==> config.mk <==
export PLATFORM = ihp-sg13g2
export DESIGN_NAME = orb_fast_ram_arbiter
export DESIGN_NICKNAME = d
export VERILOG_FILES = /design/src/rtl/orb_fast_ram_arbiter.sv
export SDC_FILE = /design/constraint.sdc
export NUM_CORES = 1
export LEC_CHECK = 0
export BUFFER_PORTS_ARGS = -buffer_cell sg13g2_buf_4
export CAP_MARGIN = 25
export CORE_MARGIN = 22
export CORE_UTILIZATION = 52
export DETAILED_ROUTE_END_ITERATION = 12
export HOLD_SLACK_MARGIN = 0.06
export MAX_ROUTING_LAYER = Metal4
export PLACE_DENSITY_LB_ADDON = 0.12
export REMOVE_ABC_BUFFERS = 1
export SLEW_MARGIN = 20
export SYNTH_ARGS = -nofsm -noshare
export SYNTH_HDL_FRONTEND = slang
export SYNTH_SLANG_ARGS = --single-unit
==> constraint.sdc <==
create_clock -name clk -period 1.55 [get_ports clk]
set_input_delay 0.3875 -clock clk [delete_from_list [all_inputs] [get_ports clk]]
set_output_delay 0.3875 -clock clk [all_outputs]
set_load 0.005 [all_outputs]
==> src/rtl/orb_fast_ram_arbiter.sv <==
// Round-robin arbiter sharing the single-port FAST keypoint SRAM between the
// detector write stream and the circle-drawer read stream.
module orb_fast_ram_arbiter #(
    parameter int X_MAX       = 400,
    parameter int Y_MAX       = 400,
    parameter int PIXEL_DEPTH = 1,
    parameter int AW          = $clog2(X_MAX) + 1
) (
    input  logic                   clk,
    input  logic                   n_rst,
    input  logic                   wr_req,
    input  logic [AW-1:0]          wr_x,
    input  logic [AW-1:0]          wr_y,
    input  logic [PIXEL_DEPTH-1:0] wr_dat,
    output logic                   wr_gnt,
    input  logic                   rd_req,
    input  logic [AW-1:0]          rd_x,
    input  logic [AW-1:0]          rd_y,
    output logic                   rd_gnt,
    output logic                   rd_valid,
    output logic [PIXEL_DEPTH-1:0] rd_dat,
    output logic [AW-1:0]          x_addr,
    output logic [AW-1:0]          y_addr,
    output logic                   wen,
    output logic                   ren,
    output logic [PIXEL_DEPTH-1:0] wdat,
    input  logic [PIXEL_DEPTH-1:0] rdat
);

    logic [AW-1:0] req_x [2];
    logic [AW-1:0] req_y [2];
    logic [1:0]    in_range;

    assign req_x[0] = wr_x;
    assign req_y[0] = wr_y;
    assign req_x[1] = rd_x;
    assign req_y[1] = rd_y;

    // Coordinates are two's complement; sign-extend before comparing against the image size.
    generate
        for (genvar gi = 0; gi < 2; gi++) begin : g_bounds
            logic signed [31:0] sx;
            logic signed [31:0] sy;
            assign sx = 32'(signed'(req_x[gi]));
            assign sy = 32'(signed'(req_y[gi]));
            assign in_range[gi] = (sx >= 0) && (sx < X_MAX) && (sy >= 0) && (sy < Y_MAX);
        end
    endgenerate

    logic last_rd_reg;
    logic wr_win;
    logic rd_win;

    always_comb begin
        wr_win = wr_req && (!rd_req || last_rd_reg);
        rd_win = rd_req && !wr_win;
    end

    assign wr_gnt = wr_win;
    assign rd_gnt = rd_win;

    logic [AW-1:0]          x_addr_reg;
    logic [AW-1:0]          y_addr_reg;
    logic [PIXEL_DEPTH-1:0] wdat_reg;
    logic                   wen_reg;
    logic                   ren_reg;
    logic                   s1_rd_reg;
    logic                   s1_inr_reg;
    logic                   rd_valid_reg;
    logic                   s2_inr_reg;
    logic [PIXEL_DEPTH-1:0] rd_hold_reg;

    always_ff @(posedge clk or negedge n_rst) begin
        if (!n_rst) begin
            last_rd_reg  <= 1'b1;
            x_addr_reg   <= '0;
            y_addr_reg   <= '0;
            wdat_reg     <= '0;
            wen_reg      <= 1'b0;
            ren_reg      <= 1'b0;
            s1_rd_reg    <= 1'b0;
            s1_inr_reg   <= 1'b0;
            rd_valid_reg <= 1'b0;
            s2_inr_reg   <= 1'b0;
            rd_hold_reg  <= '0;
        end else begin
            // Out-of-range grants still flow down the pipe so reads return a (zero) result.
            wen_reg    <= wr_win && in_range[0];
            ren_reg    <= rd_win && in_range[1];
            s1_rd_reg  <= rd_win;
            s1_inr_reg <= in_range[1];
            if (wr_win) begin
                x_addr_reg  <= wr_x;
                y_addr_reg  <= wr_y;
                wdat_reg    <= wr_dat;
                last_rd_reg <= 1'b0;
            end else if (rd_win) begin
                x_addr_reg  <= rd_x;
                y_addr_reg  <= rd_y;
                last_rd_reg <= 1'b1;
            end
            rd_valid_reg <= s1_rd_reg;
            s2_inr_reg   <= s1_inr_reg;
            if (rd_valid_reg) begin
                rd_hold_reg <= rd_dat;
            end
        end
    end

    // SRAM data arrives in the rd_valid cycle, so it is steered through combinationally.
    always_comb begin
        rd_dat = rd_hold_reg;
        if (rd_valid_reg) begin
            rd_dat = s2_inr_reg ? rdat : '0;
        end
    end

    assign rd_valid = rd_valid_reg;
    assign x_addr   = x_addr_reg;
    assign y_addr   = y_addr_reg;
    assign wdat     = wdat_reg;
    assign wen      = wen_reg;
    assign ren      = ren_reg;

endmodule

==> results of run 1 <==
==> worst reg2reg max path, stage delays in order (launching register included) <==
cell,delay [ns]
dfrbpq_1,0.22
nor2b_2,0.09
buf_1,0.18
buf_1,0.18
a22oi_1,0.11
nand2_1,0.04
==> final timing paths <==
path                                          from               endpoint  slack (ns)  cells after the start
max                                         wr_req                 wr_gnt        0.36                      4
max in group asynchronous                    n_rst  y_addr[5]$_DFFE_PN0P_        0.86                      2
max reg2reg                last_rd_reg$_DFFE_PN1P_  y_addr[8]$_DFFE_PN0P_        0.61                      5
min                           s1_inr_reg$_DFF_PN0_   s2_inr_reg$_DFF_PN0_        0.19                      0
min in group asynchronous                    n_rst  x_addr[1]$_DFFE_PN0P_        0.38                      1
min reg2reg                   s1_inr_reg$_DFF_PN0_   s2_inr_reg$_DFF_PN0_        0.19                      0
==> per-layer routing <==
layer	vias up	share of wire	routed length (um)	GRT usage
Metal5	-	0	0	-
Metal4	0	0.014	99	0
Metal3	20	0.43	2920	0.107
Metal2	661	0.56	3810	0.195
Metal1	749	-	-	-
==> final cells by class <==
| class | count | area (um^2) | area share |
|---|---|---|---|
| Sequential cell | 29 | 1420 | 0.364 |
| Timing Repair Buffer | 90 | 1180 | 0.301 |
| Multi-Input combinational cell | 102 | 1100 | 0.283 |
| Clock buffer | 9 | 131 | 0.0334 |
| Inverter | 11 | 59.9 | 0.0153 |
| Clock inverter | 3 | 16.3 | 0.00418 |
==> cell families (layout without fill, tap and decap cells) <==
group | Yosys count | after routing | synth area share
muxes | 13 | 13 | 0.0882
buffers and inverters | 20 | 113 | 0.0556
DFF | 29 | 29 | 0.531
and+or+nand+nor | 56 | 56 | 0.185
AOI/OAI and AO/OA | 33 | 33 | 0.140
==> Yosys cell counts <==
master | n | share of area
a21o_1 | 1 | 0.0047
a21oi_1 | 1 | 0.0034
a221oi_1 | 9 | 0.049
a22oi_1 | 12 | 0.049
and2_1 | 3 | 0.010
and4_1 | 1 | 0.0054
buf_1 | 4 | 0.011
buf_2 | 4 | 0.014
buf_8 | 1 | 0.0088
dfrbpq_1 | 29 | 0.53
inv_1 | 11 | 0.022
mux2_1 | 13 | 0.088
nand2_1 | 12 | 0.033
nand2b_1 | 9 | 0.031
nand3_1 | 15 | 0.051
nor2_1 | 9 | 0.024
nor2_2 | 1 | 0.0041
nor2b_2 | 1 | 0.0047
o21ai_1 | 10 | 0.034
or2_1 | 1 | 0.0034
or3_1 | 4 | 0.019
==> per-stage QoR <==
step | power [mW] | setup WS, ns | hold slack (ns) | std cells | util
5_1_grt | 1.94 | 0.331 | 0.197 | 244 | 0.803
6_report | 1.87 | 0.358 | 0.191 | 244 | 0.803
3_5_place_dp | 1.48 | 0.224 | 0.184 | 232 | 0.773
2_1_floorplan | 1.24 | 0.401 | 0.184 | 142 | -
4_1_cts | 1.88 | 0.359 | 0.192 | 244 | 0.803
3_3_place_gp | 1.47 | 0.307 | 0.184 | 232 | 0.773
==> report_power, final <==
part / switching (mW) / internal, mW
clock: 0.178 / 0.217
combinational: 0.133 / 0.201
sequential: 0.0344 / 1.10
==> qor.csv, run 1 <==
metric,value,unit
cts_resized,0,
drt_iter0_markers,87,
layout-drive-gt1-share,0.340,
synth_area,0.00267,mm^2
timing.critical_path.buf_inv,3,
hold_violations,0,
arrival,0.80,ns
finalInstanceArea,0.00391,mm^2
die_w,116,um
htreeDepth,3,
grt_usage,0.101,
path_class,in -> out,
clkSinkCount,29,
max_slew.worst_pin.slew,0.234,ns
wl,6.84,mm
cts_made_buffers,9,
start_util,0.550,
layout_commonest_cell,buf_4,
timing.fmax,839,MHz
cp_max_fo,4,
fin_skew,0.00335,ns
antenna_found_initial,0,
grt_max_degree,9,
dpl_cell_area,0.00376,mm^2
fp.coreArea,0.00487,mm^2
period_share,0.769,
place.gp.congestion,0.693,
yosysSeqAreaShare,0.531,
post-route-drc-count,0,
dieArea,0.0134,mm^2
cap_viol_max_count,0,
nFillCells,201,
grt_pass1_vias,1519,
critPathLaunchType,input port,
tap_cells,0,
root_buffer,buf_4,
status,"complete, no violations",
finalSetupTns,0,ns
cts.clk_slew.worst_paths,0.04,ns
drv_slew,0,
fin_crit,1.19,ns
fin_nets,289,
max_slew_margin,0.907,
synth_warnings,1,
overflow,0,
synth.distinct_cells,21,
grt_pass1_wl,10.6,mm
critical_path.max_stage_delay,0.16,ns
cp.required,1.16,ns
rsz0062_at_grt,no,
final-setup-viol-count,0,
worstHoldPathType,reg -> reg,
path_delay_family,buffers and inverters,
peakVddDrop,3.03,mV
vias,1430,
via_per_inst,5.86,
hold_buffers,0,
clock_latency,0.22,ns
cp-end-kind,primary output,
crit_top_cell,buf_4,
worstPathCellList,buf_4 -> inv_1 -> a21oi_1 -> buf_4,
n_antenna_cell,0,
power.density,477,mW/mm^2
row_count,18,
cts_max_path_buffers,2,
layout_common_cells,"81 x buf_4, 29 x dfrbpq_1, 18 x buf_1, 15 x nand3_1, 14 x inv_1",
drv_fanout,0,
drtAntennaViolNets,0,
syn_inst,151,
cts_tree,built,
p_leak,92.7,nW
avgSynthCellArea,17.7,um^2
ys_seq_elements,29,
io_pins,73,
cts_setup_buffers,0,
die_y,116,um
area_growth,46.1,%
port_buffers,72,
wire_per_inst,28.0,um
hpwl,5.76,mm
slowest_stage,a21oi_1,
firstDrtPassIters,4,
Power figures use the tool's default switching activity.
==> run 2: changes to the inputs <==
--- a/config.mk
+++ b/config.mk
@@ -5,10 +5,11 @@
 export SDC_FILE = /design/constraint.sdc
 export NUM_CORES = 1
 export LEC_CHECK = 0
+export ABC_AREA = 1
 export BUFFER_PORTS_ARGS = -buffer_cell sg13g2_buf_4
 export CAP_MARGIN = 25
 export CORE_MARGIN = 22
-export CORE_UTILIZATION = 52
+export CORE_UTILIZATION = 47
 export DETAILED_ROUTE_END_ITERATION = 12
 export HOLD_SLACK_MARGIN = 0.06
 export MAX_ROUTING_LAYER = Metal4
==> constraint.sdc (replaced) <==
create_clock -name clk -period 1.23 [get_ports clk]
set_input_delay 0.3075 -clock clk [delete_from_list [all_inputs] [get_ports clk]]
set_output_delay 0.3075 -clock clk [all_outputs]
set_load 0.005 [all_outputs]
==> qor.csv, run 2 <==
metric,value,unit
status,"complete, no violations",
reg2reg_depth,6,
avgSynthCellArea,16.3,um^2
synthFlopType,dfrbpq_1,
htreeDepth,3,
peakVddDrop,3.37,mV
yosysMostFrequentCell,nand2_1,
post-route-drc-count,0,
dieArea,0.0137,mm^2
synth_top_area_frac,0.567,
grt_pass1_wl,9.76,mm
groute.layer.metal2.usage,0.170,
drtAntennaViolNets,0,
cts_setup_buffers,0,
synthTopCellsByArea,"dfrbpq_1 57%, nand3_1 15%, nand2_1 14%",
max_slew_margin,0.895,
crit_path_start,last_rd_reg$_DFFE_PN1P_,
multi_input_area,918,um^2
synth_common_cells,"48 x nand2_1, 41 x nand3_1, 29 x dfrbpq_1",
io_pins,73,
cp-end-kind,primary output,
grt_use_metal3,0.104,
final-setup-viol-count,0,
p_leak,125,nW
synth_area,0.00250,mm^2
power.density,604,mW/mm^2
syn_inst,154,
grt_max_degree,9,
worstHoldPathType,reg -> reg,
rsz0062_at_grt,no,
die_w,117,um
critPathLaunchType,flip-flop,
wire_per_inst,26.2,um
fin_crit,1.12,ns
cts.clk_slew.worst_paths,0.04,ns
fin_skew,0.00188,ns
p_total,2.24,mW
path_class,reg -> out,
drv_slew,0,
dpl_cell_area,0.00356,mm^2
yosysTopAreaCell,dfrbpq_1,
synth.distinct_cells,17,
cts_tree,built,
arrival,0.82,ns
finalSetupTns,0,ns
drt_iter0_markers,47,
cap_viol_max_count,0,
antenna_found_initial,0,
firstDrtPassIters,4,
overflow,0,
hold_buffers,0,
via_per_inst,5.42,
clkSinkCount,29,
vias,1334,
layout-drive-gt1-share,0.354,
grt_pass1_vias,1447,
max_slew.worst_pin.slew,0.264,ns
die_y,117,um
area_growth,48.1,%
cts_resized,0,
fin_nets,291,
r2r_start,last_rd_reg$_DFFE_PN1P_,
drv_fanout,0,
cts_made_buffers,9,
row_count,19,
r2r-end,y_addr[1]$_DFFE_PN0P_,
wl,6.45,mm
clock_latency,0.21,ns
cp.required,0.92,ns
yosysSeqAreaShare,0.567,
layout_commonest_cell,buf_4,
nFillCells,249,
cts_max_path_buffers,2,
holdPathEnd,rd_valid$_DFF_PN0_,
place.gp.congestion,0.731,
layout.area.seq,0.00142,mm^2
min_from,s1_rd_reg$_DFF_PN0_,
root_buffer,buf_4,
timing.fmax,891,MHz
grt_busiest_layer,Metal2,
cp_max_fo,8,
period_share,0.913,
finalInstanceArea,0.00371,mm^2
hpwl,5.46,mm
tap_cells,0,
port_buffers,72,
regToRegSetupSlack,0.34,ns
grt_usage,0.0929,
synth_warnings,1,
fp.coreArea,0.00521,mm^2
gr-usage-metal4,0,
n_antenna_cell,0,
start_util,0.481,
hold_violations,0,
holdPathStages,0,
ys_seq_elements,29,
layout_common_cells,"81 x buf_4, 48 x nand2_1, 41 x nand3_1, 29 x dfrbpq_1, 14 x buf_1",
-- run 2: how the worst max path moves through the flow --
stage,end,depth (start not counted)
after floorplan,x_addr[0]$_DFFE_PN0P_,4
after global placement,rd_gnt,6
after detailed placement,rd_gnt,6
after CTS,rd_gnt,5
final,rd_gnt,5
after global routing,rd_gnt,5
-- run 2: critical path, stage by stage, from the launching register on --
cell and delay [ns]:
dfrbpq_1 0.20, nand2_2 0.07, nand2_2 0.10, nand2_1 0.10, inv_1 0.06, buf_4 0.09
-- run 2: kinds of logic (layout without fill, tap and decap cells) --
group / after synthesis / in the layout / share of synthesized area
compound gates: 4 / 4 / 0.0159
buf+inv: 15 / 107 / 0.0659
flops: 29 / 29 / 0.567
mux: 1 / 1 / 0.00725
simple gates: 105 / 105 / 0.343
-- run 2: metrics by stage --
stage                     hold WS (ns)   util  worst slack (ns)  instances
after floorplan                  0.184      -             0.129        146
after global placement           0.184  0.684             0.182        234
after detailed placement         0.184  0.684             0.140        234
after CTS                        0.196  0.712            0.0926        246
after global routing             0.201  0.712            0.0276        246
final                            0.195  0.712             0.107        246
-- run 2: cell type report --
type	count	area share
inverter	7	0.0117
clock inverter	3	0.00440
sequential	29	0.383
clock buffer	9	0.0352
multi-input combinational	110	0.248
timing repair buffer	88	0.318
-- run 2: routing by layer --
layer	up-vias	wire, um
Metal3	10	2850
Metal5	-	0
Metal4	0	43
Metal1	714	-
Metal2	610	3560
-- run 2: where the power goes --
group	total, mW	internal, mW	switching, mW
Combinational	0.337	0.204	0.133
Sequential	1.40	1.37	0.0327
Clock	0.499	0.274	0.225
Total	2.24	1.85	0.390
==> run 3: changes to the inputs <==
--- a/config.mk
+++ b/config.mk
@@ -7,12 +7,10 @@
 export LEC_CHECK = 0
 export ABC_AREA = 1
 export BUFFER_PORTS_ARGS = -buffer_cell sg13g2_buf_4
-export CAP_MARGIN = 25
 export CORE_MARGIN = 22
 export CORE_UTILIZATION = 47
 export DETAILED_ROUTE_END_ITERATION = 12
 export HOLD_SLACK_MARGIN = 0.06
-export MAX_ROUTING_LAYER = Metal4
 export PLACE_DENSITY_LB_ADDON = 0.12
 export REMOVE_ABC_BUFFERS = 1
 export SLEW_MARGIN = 20
==> qor.csv, run 3 (same netlist as run 2, synthesis figures left out) <==
metric,value,unit
drv_slew,0,
htreeDepth,3,
final-setup-viol-count,0,
antenna_found_initial,0,
start_util,0.481,
finalInstanceArea,0.00371,mm^2
regToRegSetupSlack,0.33,ns
layout.cells.non_filler,246,
post-route-drc-count,0,
p_total,2.24,mW
fin_crit,1.12,ns
crit_path_start,last_rd_reg$_DFFE_PN1P_,
place.gp.congestion,0.584,
wl_metal4,113,um
cts_tree,built,
cts_resized,0,
path_class,reg -> out,
root_buffer,buf_4,
cap_viol_max_count,0,
dieArea,0.0137,mm^2
finalSetupTns,0,ns
grt_max_degree,9,
io_pins,73,
cts.clk_slew.worst_paths,0.04,ns
port_buffers,72,
cts_made_buffers,9,
critPathLaunchType,flip-flop,
cp.required,0.92,ns
arrival,0.82,ns
cp_max_fo,8,
wire_per_inst,26.2,um
layout-drive-gt1-share,0.354,
hold_buffers,0,
vias,1354,
layout_common_cells,"81 x buf_4, 48 x nand2_1, 41 x nand3_1, 29 x dfrbpq_1, 14 x buf_1",
grt_pass1_vias,1441,
wl,6.45,mm
reg2reg_depth,6,
grt_pass1_wl,9.77,mm
row_count,19,
rsz0062_at_grt,no,
p_leak,125,nW
status,"complete, no violations",
die_y,117,um
dp.cells,234,
drtAntennaViolNets,0,
r2r-end,y_addr[1]$_DFFE_PN0P_,
final_core_util,0.712,
drt_iter0_markers,50,
post-place-ws,0.140,ns
clock_latency,0.21,ns
hold_violations,0,
whs,0.196,ns
fin_skew,0.00168,ns
worstHoldPathType,reg -> reg,
dpl_cell_area,0.00356,mm^2
timing.fmax,890,MHz
grt_usage,0.0667,
drv_fanout,0,
critPathCapture,rd_gnt,
cts_setup_buffers,0,
period_share,0.913,
clkSinkCount,29,
cts_max_path_buffers,2,
r2r_start,last_rd_reg$_DFFE_PN1P_,
nFillCells,249,
n_antenna_cell,0,
overflow,0,
tap_cells,0,
holdPathStages,0,
fin_ws,0.107,ns
wl_metal3,2.85,mm
max_slew.worst_pin.slew,0.263,ns
fin_nets,291,
hpwl,5.46,mm
die_w,117,um
area_growth,48.1,%
max_slew_margin,0.895,
power.density,605,mW/mm^2
drt-metal2-wl,3.48,mm
via_per_inst,5.50,
cp-end-kind,primary output,
peakVddDrop,3.38,mV
layout_commonest_cell,buf_4,
firstDrtPassIters,4,
fp.coreArea,0.00521,mm^2
## run 3: cell counts in the layout (fill, tap and decap cells not counted)
Identical to the previous run, type by type.
## run 3: layout make-up
| cell class | count | area [um^2] | share of cell area |
|---|---|---|---|
| clock buffers | 9 | 131 | 0.0352 |
| clock inverters | 3 | 16.3 | 0.00440 |
| inverters | 7 | 43.5 | 0.0117 |
| multi-input cells | 110 | 918 | 0.248 |
| flip-flops and latches | 29 | 1420 | 0.383 |
| repair buffers | 88 | 1180 | 0.318 |
## run 3: layer usage
metal,up-vias,track usage,part of all wire
Metal5,-,0,0
Metal4,0,0,0.018
Metal3,18,0.104,0.44
Metal2,622,0.171,0.54
Metal1,714,-,-
## run 3: critical path, stage by stage (launching register included)
cell	delay [ns]
dfrbpq_1	0.20
nand2_2	0.07
nand2_2	0.10
nand2_1	0.10
inv_1	0.06
buf_4	0.09
## run 3: worst min-delay path by stage
| stage | from | end |
|---|---|---|
| floorplan | s1_rd_reg$_DFF_PN0_ | rd_valid$_DFF_PN0_ |
| global placement | s1_rd_reg$_DFF_PN0_ | rd_valid$_DFF_PN0_ |
| detailed placement | s1_rd_reg$_DFF_PN0_ | rd_valid$_DFF_PN0_ |
| CTS | s1_rd_reg$_DFF_PN0_ | rd_valid$_DFF_PN0_ |
| global route | s1_rd_reg$_DFF_PN0_ | rd_valid$_DFF_PN0_ |
| finish | s1_rd_reg$_DFF_PN0_ | rd_valid$_DFF_PN0_ |
## run 3: where the power goes
part / switching (mW) / total, mW / internal, mW
registers: 0.0329 / 1.40 / 1.37
clock network: 0.227 / 0.501 / 0.274
logic: 0.133 / 0.337 / 0.204
